--- config.mk ---
export PLATFORM = ihp-sg13g2
export DESIGN_NAME = mips_ex_stage
export DESIGN_NICKNAME = d
export VERILOG_FILES = /design/src/rtl/mips_ex_stage.sv
export SDC_FILE = /design/constraint.sdc
export NUM_CORES = 1
export LEC_CHECK = 0
export ABC_AREA = 1
export BUFFER_PORTS_ARGS = -buffer_cell sg13g2_buf_2
export CAP_MARGIN = 30
export CORE_MARGIN = 18
export CORE_UTILIZATION = 60
export CTS_CLUSTER_DIAMETER = 80
export DETAILED_ROUTE_END_ITERATION = 7
export GPL_TIMING_DRIVEN = 0
export PLACE_DENSITY = 0.89
export SYNTH_ARGS = -nofsm -noshare
export SYNTH_HDL_FRONTEND = slang
export SYNTH_SLANG_ARGS = --single-unit
export TNS_END_PERCENT = 10
--- constraint.sdc ---
create_clock -name clk -period 11.3 [get_ports clk]
set_input_delay 2.26 -clock clk [delete_from_list [all_inputs] [get_ports clk]]
set_output_delay 2.26 -clock clk [all_outputs]
set_load 0.005 [all_outputs]
--- src/rtl/mips_ex_stage.sv ---
// rtl/mips_ex_stage.sv - MIPS execute stage: decode, ALU and EX/MEM pipeline register
//
// Purpose:
//    Decodes one 32-bit MIPS instruction combinationally.
//    Selects the ALU operands and operation, and computes the branch target.
//    Registers the result together with the control bits into the EX/MEM stage.
//
// Ports:
//    clk               in   1   rising-edge clock
//    rst               in   1   synchronous active-low reset (0 = reset)
//    flush             in   1   load a bubble into the output register
//    instr             in  32   instruction word
//    pc_plus4          in  32   instruction address + 4
//    rs_data           in  32   register rs value
//    rt_data           in  32   register rt value
//    jump              out  1   combinational, 1 for op 0x02 (j)
//    me_alu_out        out 32   registered ALU result
//    me_wr_reg         out  5   registered destination register
//    me_store_data     out 32   registered rt_data
//    me_branch_target  out 32   registered pc_plus4 + (sext(imm) << 2)
//    me_mem2reg        out  1   registered load-select
//    me_regwr          out  1   registered register write enable
//    me_memwr          out  1   registered memory write enable
//    me_zero           out  1   registered ALU zero flag
//    me_branch         out  2   registered branch type (00 none, 01 beq, 10 bne)

module mips_ex_stage (
   input  logic        clk,
   input  logic        rst,
   input  logic        flush,
   input  logic [31:0] instr,
   input  logic [31:0] pc_plus4,
   input  logic [31:0] rs_data,
   input  logic [31:0] rt_data,
   output logic        jump,
   output logic [31:0] me_alu_out,
   output logic [4:0]  me_wr_reg,
   output logic [31:0] me_store_data,
   output logic [31:0] me_branch_target,
   output logic        me_mem2reg,
   output logic        me_regwr,
   output logic        me_memwr,
   output logic        me_zero,
   output logic [1:0]  me_branch
);

   typedef enum logic [3:0] {
      ALU_ADD  = 4'd0,
      ALU_SUB  = 4'd1,
      ALU_AND  = 4'd2,
      ALU_OR   = 4'd3,
      ALU_XOR  = 4'd4,
      ALU_NOR  = 4'd5,
      ALU_SLT  = 4'd6,
      ALU_SLTU = 4'd7,
      ALU_SLL  = 4'd8,
      ALU_SRL  = 4'd9,
      ALU_SRA  = 4'd10
   } alu_op_t;

   // Instruction fields
   logic [5:0]  op;
   logic [4:0]  rs;
   logic [4:0]  rt;
   logic [4:0]  rd;
   logic [4:0]  shamt;
   logic [5:0]  funct;
   logic [15:0] imm;
   logic [31:0] imm_sext;
   logic [31:0] imm_zext;

   assign op       = instr[31:26];
   assign rs       = instr[25:21];
   assign rt       = instr[20:16];
   assign rd       = instr[15:11];
   assign shamt    = instr[10:6];
   assign funct    = instr[5:0];
   assign imm      = instr[15:0];
   assign imm_sext = {{16{imm[15]}}, imm};
   assign imm_zext = {16'h0000, imm};

   assign jump = (op == 6'h02);

   // Decode outputs
   alu_op_t     alu_op;
   logic [31:0] alu_a;
   logic [31:0] alu_b;
   logic [4:0]  dec_wr_reg;
   logic        dec_regwr;
   logic        dec_mem2reg;
   logic        dec_memwr;
   logic [1:0]  dec_branch;

   // Anything not matched below (including j) falls through as a bubble:
   // no write, no store, no branch, but the ALU still runs on rs/rt.
   always_comb begin
      alu_op      = ALU_ADD;
      alu_a       = rs_data;
      alu_b       = rt_data;
      dec_wr_reg  = 5'd0;
      dec_regwr   = 1'b0;
      dec_mem2reg = 1'b0;
      dec_memwr   = 1'b0;
      dec_branch  = 2'b00;

      case (op)
         6'h00: begin
            case (funct)
               6'h20, 6'h21: begin
                  alu_op     = ALU_ADD;
                  dec_regwr  = 1'b1;
                  dec_wr_reg = rd;
               end
               6'h22, 6'h23: begin
                  alu_op     = ALU_SUB;
                  dec_regwr  = 1'b1;
                  dec_wr_reg = rd;
               end
               6'h24: begin
                  alu_op     = ALU_AND;
                  dec_regwr  = 1'b1;
                  dec_wr_reg = rd;
               end
               6'h25: begin
                  alu_op     = ALU_OR;
                  dec_regwr  = 1'b1;
                  dec_wr_reg = rd;
               end
               6'h26: begin
                  alu_op     = ALU_XOR;
                  dec_regwr  = 1'b1;
                  dec_wr_reg = rd;
               end
               6'h27: begin
                  alu_op     = ALU_NOR;
                  dec_regwr  = 1'b1;
                  dec_wr_reg = rd;
               end
               6'h2A: begin
                  alu_op     = ALU_SLT;
                  dec_regwr  = 1'b1;
                  dec_wr_reg = rd;
               end
               6'h2B: begin
                  alu_op     = ALU_SLTU;
                  dec_regwr  = 1'b1;
                  dec_wr_reg = rd;
               end
               // Shifts take the amount from shamt via operand A.
               6'h00: begin
                  alu_op     = ALU_SLL;
                  alu_a      = {27'd0, shamt};
                  dec_regwr  = 1'b1;
                  dec_wr_reg = rd;
               end
               6'h02: begin
                  alu_op     = ALU_SRL;
                  alu_a      = {27'd0, shamt};
                  dec_regwr  = 1'b1;
                  dec_wr_reg = rd;
               end
               6'h03: begin
                  alu_op     = ALU_SRA;
                  alu_a      = {27'd0, shamt};
                  dec_regwr  = 1'b1;
                  dec_wr_reg = rd;
               end
               default: ;
            endcase
         end
         6'h08, 6'h09: begin
            alu_op     = ALU_ADD;
            alu_b      = imm_sext;
            dec_regwr  = 1'b1;
            dec_wr_reg = rt;
         end
         6'h0A: begin
            alu_op     = ALU_SLT;
            alu_b      = imm_sext;
            dec_regwr  = 1'b1;
            dec_wr_reg = rt;
         end
         6'h0B: begin
            alu_op     = ALU_SLTU;
            alu_b      = imm_sext;
            dec_regwr  = 1'b1;
            dec_wr_reg = rt;
         end
         6'h0C: begin
            alu_op     = ALU_AND;
            alu_b      = imm_zext;
            dec_regwr  = 1'b1;
            dec_wr_reg = rt;
         end
         6'h0D: begin
            alu_op     = ALU_OR;
            alu_b      = imm_zext;
            dec_regwr  = 1'b1;
            dec_wr_reg = rt;
         end
         6'h0E: begin
            alu_op     = ALU_XOR;
            alu_b      = imm_zext;
            dec_regwr  = 1'b1;
            dec_wr_reg = rt;
         end
         // lui reuses the shifter: imm << 16.
         6'h0F: begin
            alu_op     = ALU_SLL;
            alu_a      = 32'd16;
            alu_b      = imm_zext;
            dec_regwr  = 1'b1;
            dec_wr_reg = rt;
         end
         6'h23: begin
            alu_op      = ALU_ADD;
            alu_b       = imm_sext;
            dec_regwr   = 1'b1;
            dec_mem2reg = 1'b1;
            dec_wr_reg  = rt;
         end
         6'h2B: begin
            alu_op    = ALU_ADD;
            alu_b     = imm_sext;
            dec_memwr = 1'b1;
         end
         6'h04: begin
            alu_op     = ALU_SUB;
            dec_branch = 2'b01;
         end
         6'h05: begin
            alu_op     = ALU_SUB;
            dec_branch = 2'b10;
         end
         default: ;
      endcase
   end

   // ALU
   logic [31:0] alu_res;
   logic [4:0]  sh;

   assign sh = alu_a[4:0];

   always_comb begin
      alu_res = 32'd0;
      case (alu_op)
         ALU_ADD:  alu_res = alu_a + alu_b;
         ALU_SUB:  alu_res = alu_a - alu_b;
         ALU_AND:  alu_res = alu_a & alu_b;
         ALU_OR:   alu_res = alu_a | alu_b;
         ALU_XOR:  alu_res = alu_a ^ alu_b;
         ALU_NOR:  alu_res = ~(alu_a | alu_b);
         ALU_SLT:  alu_res = {31'd0, ($signed(alu_a) < $signed(alu_b))};
         ALU_SLTU: alu_res = {31'd0, (alu_a < alu_b)};
         ALU_SLL:  alu_res = alu_b << sh;
         ALU_SRL:  alu_res = alu_b >> sh;
         ALU_SRA:  alu_res = $unsigned($signed(alu_b) >>> sh);
         default:  alu_res = 32'd0;
      endcase
   end

   logic [31:0] branch_target;
   assign branch_target = pc_plus4 + {imm_sext[29:0], 2'b00};

   // EX/MEM register: reset beats flush, flush beats new data.
   always_ff @(posedge clk) begin
      if (!rst || flush) begin
         me_alu_out       <= 32'd0;
         me_wr_reg        <= 5'd0;
         me_store_data    <= 32'd0;
         me_branch_target <= 32'd0;
         me_mem2reg       <= 1'b0;
         me_regwr         <= 1'b0;
         me_memwr         <= 1'b0;
         me_zero          <= 1'b0;
         me_branch        <= 2'b00;
      end else begin
         me_alu_out       <= alu_res;
         me_wr_reg        <= dec_wr_reg;
         me_store_data    <= rt_data;
         me_branch_target <= branch_target;
         me_mem2reg       <= dec_mem2reg;
         me_regwr         <= dec_regwr;
         me_memwr         <= dec_memwr;
         me_zero          <= (alu_res == 32'd0);
         me_branch        <= dec_branch;
      end
   end

endmodule

# --- Word level (Yosys, flattened, before mapping) ---
# Index checks and enable logic that the tools add are counted.
classes:
  add_sub_neg: 3
  n_lt_le_gt_ge: 2
  n_eq_ne: 35
  shifts: 3
  n_mux: 13
  bitwise: 4
  reduce_logical: 13
op_table:
  columns: ["operator", "n"]
  rows:
  - ["one-hot mux 32 bit (11 select lines)", 1]
  - ["one-hot mux 32 bit (2 select lines)", 2]
  - ["equality test 6 bit, second input constant", 12]
  - ["adder 32 bit", 2]
  - ["< comparator 32 bit", 2]
  - ["equality test 6 x 4 -> 1 bit, second input constant", 8]
  - ["one-hot mux 4 bit (10 select lines)", 1]
  - ["bitwise AND 32 bit", 1]
  - ["zero test 32 bit", 1]
  - ["two-way mux 32 bit", 1]
  - ["inverter 32 bit", 1]
  - ["bitwise OR 32 bit", 1]
  - ["one-hot mux 4 bit (8 select lines)", 1]
  - ["<< shifter 32 x 5 -> 32 bit", 1]
  - [">> shifter 32 x 5 -> 32 bit", 1]
  - [">>> shifter 32 x 5 -> 32 bit", 1]
  - ["subtractor 32 bit", 1]
  - ["XOR 32 bit", 1]
  - ["equality test 6 x 2 -> 1 bit, second input constant", 3]
  - ["equality test 4 x 3 -> 1 bit, second input constant", 4]
  - ["OR reduction 13 bit", 1]
  - ["equality test 4 bit, second input constant", 3]
  - ["equality test 6 x 3 -> 1 bit, second input constant", 2]
  - ["zero test 6 bit", 2]
  - ["15 further kinds", 19]
word_totals:
  ff_bits: 107
  input_bits: 131
  output_inout_bits: 108
  wordCells: 82

# --- Depth between registers and ports, before layout ---
# Gate-level depths: netlist of run 1.
depth:
  ltp_word: 8
  mapped_depth: 53

# --- Worst setup path after synthesis of run 1 ---
# OpenSTA, ideal clock, no wires.
synth_path:
  kind: "in2reg"
  startpoint: "input instr[28]"
  endpoint: "register me_zero"
  setup_time_ns: 0.118
  arrival_time_ns: 5.263
  required_time_ns: 11.182
  slack_ns: 5.919
  cell_stages: 42
  path_buffers: 8
  path_cell_list: "buf_8 > inv_1 > nand3_1 > buf_2 > nand3_1 > buf_8 > buf_8 > buf_8 > buf_16 > buf_8 > o21ai_1 > buf_2 > nand2_1 > nand2_2 > o21ai_1 > o21ai_1 > and2_1 > nor3_1 > [6 not listed] > nor2_2 > nor2b_1 > nand3_1 > nor3_2 > nand3_1 > nor2_1 > nand3_1 > nor2_1 > nand3_1 > nor3_1 > nand2_1 > nor3_2 > nand2_1 > nor2b_1 > nand3_1 > nor2_1 > nand2_2 > nor2_2"
synth_via:
  elab_chain_cells: 7
  word_cells_on_any_way: 43
  cone_classes: "add/sub: 2; order compare: 2; eq/ne: 22; shift: 3; mux: 4; bitwise: 4; reduce/logical: 6"
synth_lines:
  columns: ["item", "line", "rtl"]
  rows:
  - ["start: declaration", "31", "input logic [31:0] instr,"]
  - ["parallel branches: the longest is 5 deep, another holds subtractor 32 bit", null, null]
  - ["one-hot mux 32 bit (11 select lines) *", "247", "case (alu_op)"]
  - ["zero test 32 bit *", "286", "me_zero <= (alu_res == 32'd0);"]
  - ["end signal: assignment", "286", null]
  - ["end: declaration", "43", "output logic me_zero,"]
# Mark *: on every way between the ends.
# A chain may end at the register's enable or synchronous reset.

# --- Worst setup path after layout of run 1 ---
layout_path:
  startpoint: "input instr[30]"
  endpoint: "register me_zero"
# Same word-level chain as after synthesis.

==> results of run 1 <==
[cells by family after synthesis]
logic type	Yosys count	synth area share, %
AO/OA/AOI/OAI	450	18.23
XOR/XNOR	40	2.406
buffers and inverters	393	14.23
flip-flops	107	21.72
multiplexers	8	0.6015
other	1	0.03008
AND/OR/NAND/NOR	1221	42.77
[through the flow]
step | hold WS [ns] | area, um2
6_report | 2.068 | 28370
5_1_grt | 1.992 | 28370
4_1_cts | 2.043 | 28370
3_5_place_dp | 2.393 | 27590
3_3_place_gp | 2.386 | 26910
2_1_floorplan | 2.350 | 24900
[synthesized netlist by cell type, drive strengths merged, types with 14 or more instances]
master    n  area [um2]
nand2   546        4387
nor2    299        2304
inv     228        1374
o21ai   187        1696
a21oi   184        1745
buf     165        2061
nand3   147        1334
dfrbpq  107        5242
nor3     48       471.7
and2     47       426.4
nor2b    46       439.1
a22oi    45       488.2
nand2b   35       328.4
xnor2    24       348.4
a221oi   20       290.3
and3     19       241.3
nand4    16       174.2
xor2     16       232.2
a21o     14       179.6
[final cells by class]
cell class	count	area [um2]	share of cell area [%]
Sequential cell	107	5242	18.48
Tie cell	107	776.6	2.738
Buffer	165	2061	7.266
Clock inverter	5	27.22	0.09594
Timing Repair Buffer	315	2689	9.479
Inverter	228	1374	4.842
Clock buffer	17	749.3	2.642
Multi-Input combinational cell	1719	15450	54.46
[worst paths after layout]
kind	cells after the start	slack, ns	end
worst min-delay path	2	2.07	me_branch[0]
worst max-delay path	45	4.35	me_zero
[routing by layer]
layer,part of all wire (%),GRT usage (%),up-vias
Metal5,1.2,0.1628,-
Metal3,43,25.55,1361
Metal2,42,39.34,7470
Metal4,14,4.010,109
Metal1,-,-,8029
[power by group through the flow]
| stage | combinational, W | sequential (W) | clock (W) |
|---|---|---|---|
| final | 0.000394 | 0.000543 | 0.000338 |
| after CTS | 0.000383 | 0.000543 | 0.000343 |
| after global placement | 0.000361 | 0.000547 | 0 |
| after global routing | 0.000428 | 0.000544 | 0.000359 |
| after floorplan | 0.000262 | 0.000548 | 0 |
| after detailed placement | 0.000380 | 0.000548 | 0 |
==> results by group, run 1 <==
Synth
  • Sequential cell area fraction in the yosys report: 21.72%
  • Seq cells post-synth: 107
  • Post-synthesis cell area: 0.02413 mm2
  • Netlist cell types: 41
  • YS warnings: 1
  • Post-synthesis cell count: 2220
  • Syn Area/Cell: 10.87 um2
  • Top FF cell, synth: dfrbpq_1

Pwr
  • Clock power frac: 26.5%
  • P_int: 0.0008995 W
  • Power Dens Cells: 44.94 mW/mm2
  • Switching share of power: 29.38%
  • Leakage power: 862.9 nW
  • Gate power share: 30.9%
  • Seq pwr share: 42.6%
  • Switch Pwr: 0.0003745 W
  • Peak supply drop: 2.478 mV
  • Final Power: 0.001275 W

Placed design
  • Final GP Congestion: 0.7160
  • Placed Cells: 2641
  • IO buf count: 222
  • Detailed placement HPWL: 61260 um
  • Place WS: 4.180 ns

Worst setup path
  • Most common cell on crit path: nand3_1
  • Worst endpoint required time: 11.48 ns
  • Worst Path Max Fanout: 8
  • Critical Path Max Stage Delay: 0.31 ns
  • Crit path DAT: 7.13 ns
  • Critical path class: input pin to flip-flop
  • Slowest cell on crit path: buf_1
  • Critical Path Start: instr[30]
  • CP Buf/Inv Count: 11
  • Crit path max-delay family: simple AND/OR/NAND/NOR gates
  • CP startpoint kind: input pin
  • Crit. End Element: flip-flop

Detailed routing
  • Detailed Route WL: 72540 um
  • DRC violations left: 0
  • Initial DRT Pass Iterations: 5
  • DRT iter0 DRCs: 1666
  • Routed wl Metal3: 30890 um
  • Routed WL per cell: 27.24 um
  • Via count: 16970
  • Vias/cell: 6.372
  • DRT Metal2 WL: 30470 um
  • Metal4 Wirelength: 10310 um
  • Remaining antenna violation count: 0

STA
  • Final setup vio count: 0
  • RSZ-0062 raised after global routing: no
  • Period utilization: 61.52%
  • Final Max Slew Viols: 0
  • Setup_tns: 0 ns
  • Shortest period the worst path allows: 6.952 ns
  • Pins over their fanout limit: 1
  • Slew @ Worst Pin: 0.3947 ns
  • Slew Limit Headroom: 84.26%
  • Final hold violations: 0
  • Slack of the critical path: 4.348 ns
  • Max Clk Rate: 143.8 MHz

Die
  • Well Taps: 0
  • Core box area: 0.03934 mm2
  • Die H: 236.5 um
  • Site Rows: 52
  • Initial Utilization: 61.34%
  • Die X: 236.5 um
  • I/O pin total: 239
  • Total Die Area: 0.05595 mm2

Clocking
  • H-Tree Depth: 4
  • Clock buffer depth: 2
  • PostCTS Resize Cnt: 0
  • # clock sinks: 107
  • CTS tree: done
  • Clock transition at path regs: 0.03 ns
  • Setup Fix Bufs, Post-CTS: 0
  • Clock buffer count from CTS: 17
  • Hold buffer count at CTS: 0
  • Root Driver: buf_8

Final layout
  • Highest-count cells in the layout ignoring fill and taps: nand2_1, buf_2, nor2_1, inv_1, o21ai_1
  • Fillers: 2026
  • Most common cell after layout, fill and taps aside: nand2_1
  • Nets: 2791
  • Layout area overhead: 17.55%
  • # diodes: 0
  • Largest regs: me_alu_out: 32 flops, me_branch_target: 32 flops, me_store_data: 32 flops
  • Post-layout util: 72.10%
  • Final Instance Count excl. Fillers: 2663
  • Share of cells above drive strength 1: 21.03%

Flow run
  • Max-cap violations: 0

Global route
  • Vias in the first global route: 15590
  • GRT Util Overall: 16.82%
  • Initial antenna violation count: 0
  • Grt total ovfl: 0
  • Largest net degree at the start of global routing: 17
  • First-pass GRT wire length: 108700 um

Hold path
  • Hold WC Path Type: input pin to flip-flop
  • Min-delay src: instr[26]

Run status
  • Run status: complete, but fails checks
  • Failing checks: max-fanout violations
Power figures use the tool's default switching activity.
==> inputs of run 2 (changes only) <==
--- a/config.mk
+++ b/config.mk
@@ -9,11 +9,11 @@
 export BUFFER_PORTS_ARGS = -buffer_cell sg13g2_buf_2
 export CAP_MARGIN = 30
 export CORE_MARGIN = 18
-export CORE_UTILIZATION = 60
+export CORE_UTILIZATION = 55
 export CTS_CLUSTER_DIAMETER = 80
 export DETAILED_ROUTE_END_ITERATION = 7
 export GPL_TIMING_DRIVEN = 0
-export PLACE_DENSITY = 0.89
+export PLACE_DENSITY = 0.86
 export SYNTH_ARGS = -nofsm -noshare
 export SYNTH_HDL_FRONTEND = slang
 export SYNTH_SLANG_ARGS = --single-unit
==> constraint.sdc (replaced) <==
create_clock -name clk -period 6.31 [get_ports clk]
set_input_delay 1.262 -clock clk [delete_from_list [all_inputs] [get_ports clk]]
set_output_delay 1.262 -clock clk [all_outputs]
set_load 0.005 [all_outputs]
==> results by group, run 2 (synthesis gave the netlist of run 1 again) <==
Final layout
  • Post-layout util: 65.35%
  • Layout area overhead: 17.55%
  • Nets: 2791
  • Largest regs: me_alu_out: 32 flops, me_branch_target: 32 flops, me_store_data: 32 flops
  • Share of cells above drive strength 1: 21.03%
  • # diodes: 0
  • Highest-count cells in the layout ignoring fill and taps: nand2_1, buf_2, nor2_1, inv_1, o21ai_1
  • Fillers: 2428
  • Final Instance Count excl. Fillers: 2663
  • Most common cell after layout, fill and taps aside: nand2_1

Global route
  • Initial antenna violation count: 0
  • Largest net degree at the start of global routing: 17
  • Vias in the first global route: 15410
  • GRT Util Overall: 15.41%
  • First-pass GRT wire length: 108100 um
  • Grt total ovfl: 0

Clocking
  • Hold buffer count at CTS: 0
  • PostCTS Resize Cnt: 0
  • CTS tree: done
  • H-Tree Depth: 4
  • Root Driver: buf_8
  • Setup Fix Bufs, Post-CTS: 0
  • Clock buffer count from CTS: 17
  • Clock transition at path regs: 0.03 ns
  • # clock sinks: 107
  • Clock buffer depth: 2

STA
  • Slew @ Worst Pin: 0.4023 ns
  • WHS: 1.081 ns
  • Pins over their fanout limit: 1
  • Period utilization: 93.70%
  • Final Max Slew Viols: 0
  • Final setup vio count: 0
  • RSZ-0062 raised after global routing: no
  • Slack of the critical path: 0.3974 ns
  • Max Clk Rate: 169.1 MHz
  • Shortest period the worst path allows: 5.913 ns
  • Final hold violations: 0
  • Slew Limit Headroom: 83.95%
  • Setup_tns: 0 ns

Detailed routing
  • Initial DRT Pass Iterations: 5
  • DRC violations left: 0
  • DRT iter0 DRCs: 1623
  • Vias/cell: 6.241
  • Routed WL per cell: 27.07 um
  • Detailed Route WL: 72080 um
  • Via count: 16620
  • Remaining antenna violation count: 0

Die
  • Initial Utilization: 55.59%
  • Die H: 245.5 um
  • Total Die Area: 0.06025 mm2
  • Core box area: 0.04341 mm2
  • Die X: 245.5 um
  • Site Rows: 55
  • Well Taps: 0
  • I/O pin total: 239

Worst setup path
  • Crit path DAT: 6.10 ns
  • CP startpoint kind: input pin
  • Critical path class: input pin to flip-flop
  • Most common cell on crit path: nand3_1
  • Crit path max-delay family: simple AND/OR/NAND/NOR gates
  • Slowest cell on crit path: buf_1
  • Worst Path Max Fanout: 8
  • Worst endpoint required time: 6.50 ns
  • Crit path depth: 45
  • Critical Path Max Stage Delay: 0.29 ns
  • Crit. End Element: flip-flop
  • CP Buf/Inv Count: 11

Hold path
  • Worst hold stages: 2
  • Hold WC Path Type: input pin to flip-flop

Placed design
  • IO buf count: 222
  • Detailed placement HPWL: 61150 um
  • Placed Cells: 2641
  • Final GP Congestion: 0.7409
  • Place WS: 0.1636 ns

Pwr
  • Leakage power: 1094 nW
  • Peak supply drop: 2.871 mV
  • Power Dens Cells: 80.27 mW/mm2

Flow run
  • Max-cap violations: 0

Run status
  • Failing checks: max-fanout violations
  • Run status: complete, but fails checks
## run 2: cell counts in the layout (fill, tap and decap cells not counted)
Identical to the previous run, type by type.
## run 2: final timing paths
check             startpoint         end  slack (ns)
setup / recovery   instr[30]     me_zero        0.40
hold / removal     instr[29]  me_mem2reg        1.08
## run 2: metal layers
| metal | vias to the layer above | GRT usage [%] | wire, um |
|---|---|---|---|
| Metal2 | 7310 | 36.76 | 30700 |
| Metal1 | 8017 | - | - |
| Metal3 | 1218 | 23.68 | 31120 |
| Metal5 | - | 0.1928 | 678 |
| Metal4 | 76 | 2.694 | 9594 |
## run 2: where the power goes
group | internal (W) | switching [W]
clock network | 0.000383 | 0.000221
logic | 0.000262 | 0.000438
registers | 0.000966 | 0.00000621
total | 0.00161 | 0.000666
## run 2: area by class of cell
cell class                 count  area [um2]  share of cell area (%)
timing repair buffer         315        2689                   9.479
clock buffer                  17       749.3                   2.642
sequential                   107        5242                   18.48
clock inverter                 5       27.22                 0.09594
inverter                     228        1374                   4.842
multi-input combinational   1719       15450                   54.46
buffer                       165        2061                   7.266
tie                          107       776.6                   2.738
## run 2: through the flow
step                cell area [um2]  total power, W
floorplan                     24900        0.001450
global placement              26910        0.001626
detailed placement            27590        0.001660
CTS                           28370        0.002271
global route                  28370        0.002375
finish                        28370        0.002277
==> inputs of run 3 (changes only) <==
--- a/config.mk
+++ b/config.mk
@@ -13,7 +13,7 @@
 export CTS_CLUSTER_DIAMETER = 80
 export DETAILED_ROUTE_END_ITERATION = 7
 export GPL_TIMING_DRIVEN = 0
-export PLACE_DENSITY = 0.86
+export PLACE_DENSITY = 0.85
 export SYNTH_ARGS = -nofsm -noshare
 export SYNTH_HDL_FRONTEND = slang
 export SYNTH_SLANG_ARGS = --single-unit
==> results by group, run 3 (synthesis gave the netlist of run 1 again) <==
STA
  • Shortest period the worst path allows: 5.903 ns
  • Final setup vio count: 0
  • Slew Limit Headroom: 83.26%
  • Final Max Slew Viols: 0
  • Pins over their fanout limit: 1
  • Max Clk Rate: 169.4 MHz
  • RSZ-0062 raised after global routing: no
  • Slew @ Worst Pin: 0.4197 ns
  • Setup_tns: 0 ns
  • Period utilization: 93.55%
  • Final hold violations: 0

Placed design
  • Placed Cells: 2641
  • Final GP Congestion: 0.7496
  • IO buf count: 222
  • Detailed placement HPWL: 61640 um

Die
  • Well Taps: 0
  • Total Die Area: 0.06025 mm2
  • Site Rows: 55
  • Core box area: 0.04341 mm2
  • Die X: 245.5 um
  • Die H: 245.5 um
  • I/O pin total: 239
  • Initial Utilization: 55.59%

Detailed routing
  • Via count: 16470
  • DRT iter0 DRCs: 1601
  • Vias/cell: 6.186
  • Initial DRT Pass Iterations: 5
  • DRC violations left: 0
  • Remaining antenna violation count: 0
  • Routed WL per cell: 27.18 um
  • Detailed Route WL: 72370 um

Final layout
  • # diodes: 0
  • Highest-count cells in the layout ignoring fill and taps: nand2_1, buf_2, nor2_1, inv_1, o21ai_1
  • Nets: 2791
  • Most common cell after layout, fill and taps aside: nand2_1
  • Share of cells above drive strength 1: 21.03%
  • Final Instance Count excl. Fillers: 2663
  • Largest regs: me_alu_out: 32 flops, me_branch_target: 32 flops, me_store_data: 32 flops
  • Layout area overhead: 17.55%

Hold path
  • Hold WC Path Type: input pin to flip-flop

Pwr
  • Leakage power: 1103 nW
  • Peak supply drop: 3.970 mV
  • Clock power frac: 26.4%
  • Switch Pwr: 0.0006642 W
  • Seq pwr share: 42.7%
  • Switching share of power: 29.19%
  • P_int: 0.001610 W
  • Gate power share: 30.8%
  • Power Dens Cells: 80.22 mW/mm2

Run status
  • Run status: complete, but fails checks
  • Failing checks: max-fanout violations

Worst setup path
  • CP startpoint kind: input pin
  • CP Buf/Inv Count: 11
  • Critical path class: input pin to flip-flop
  • Slowest cell on crit path: buf_1
  • Most common cell on crit path: nand3_1
  • Crit. End Element: flip-flop
  • Worst endpoint required time: 6.49 ns
  • Crit path max-delay family: simple AND/OR/NAND/NOR gates
  • Crit path DAT: 6.08 ns
  • Critical Path Max Stage Delay: 0.31 ns
  • Worst Path Max Fanout: 8

Global route
  • Grt Metal3 use: 23.81%
  • Initial antenna violation count: 0
  • Grt total ovfl: 0
  • Vias in the first global route: 15390
  • Largest net degree at the start of global routing: 17
  • First-pass GRT wire length: 108300 um
  • GRT Metal2 Usage: 36.71%
  • Metal4 usage: 2.723%
  • GRT Util Overall: 15.40%
  • Global routing's busiest layer: Metal2

Flow run
  • Max-cap violations: 0

Clocking
  • Root Driver: buf_8
  • Clock buffer count from CTS: 17
  • PostCTS Resize Cnt: 0
  • H-Tree Depth: 4
  • CTS tree: done
  • Clock buffer depth: 2
  • # clock sinks: 107
  • Setup Fix Bufs, Post-CTS: 0
  • Hold buffer count at CTS: 0
  • Clock transition at path regs: 0.03 ns
[run 3: cell counts in the layout (fill, tap and decap cells not counted)]
No cell type changed its count.
[run 3: final cells by class]
type	instances	area, um2
sequential	107	5242
clock inverter	5	27.22
clock buffer	17	749.3
buffer	165	2061
inverter	228	1374
multi-input combinational	1719	15450
fill	2413	15040
tie	107	776.6
timing repair buffer	315	2689
[run 3: power by group through the flow]
stage | clock [W] | combinational, W | sequential (W)
finish | 0.000602 | 0.000702 | 0.000972
global route | 0.000640 | 0.000764 | 0.000973
CTS | 0.000614 | 0.000684 | 0.000972
detailed placement | 0 | 0.000679 | 0.000981
global placement | 0 | 0.000647 | 0.000980
floorplan | 0 | 0.000469 | 0.000981
[run 3: metal layers]
layer   wire length, um  part of all wire (%)
Metal5              305                  0.42
Metal3            31460                    43
Metal2            31740                    44
Metal4             8868                    12
[run 3: worst paths after layout]
path                  start         end  slack, ns  cells past startpoint
setup / recovery  instr[30]     me_zero       0.41                     45
hold / removal    instr[29]  me_mem2reg       1.07                      2
[run 3: per-stage QoR]
stage | total power, W | hold slack, ns | setup WS, ns | area [um2] | utilization [%]
final | 0.002276 | 1.067 | 0.4068 | 28370 | 65.35
after global routing | 0.002377 | 0.9979 | 0.01032 | 28370 | 65.35
after CTS | 0.002270 | 1.053 | 0.4615 | 28370 | 65.35
after detailed placement | 0.001660 | 1.390 | 0.1557 | 27590 | 63.56
after global placement | 0.001627 | 1.387 | 0.9817 | 26910 | 62.00
after floorplan | 0.001450 | 1.352 | 1.927 | 24900 | -
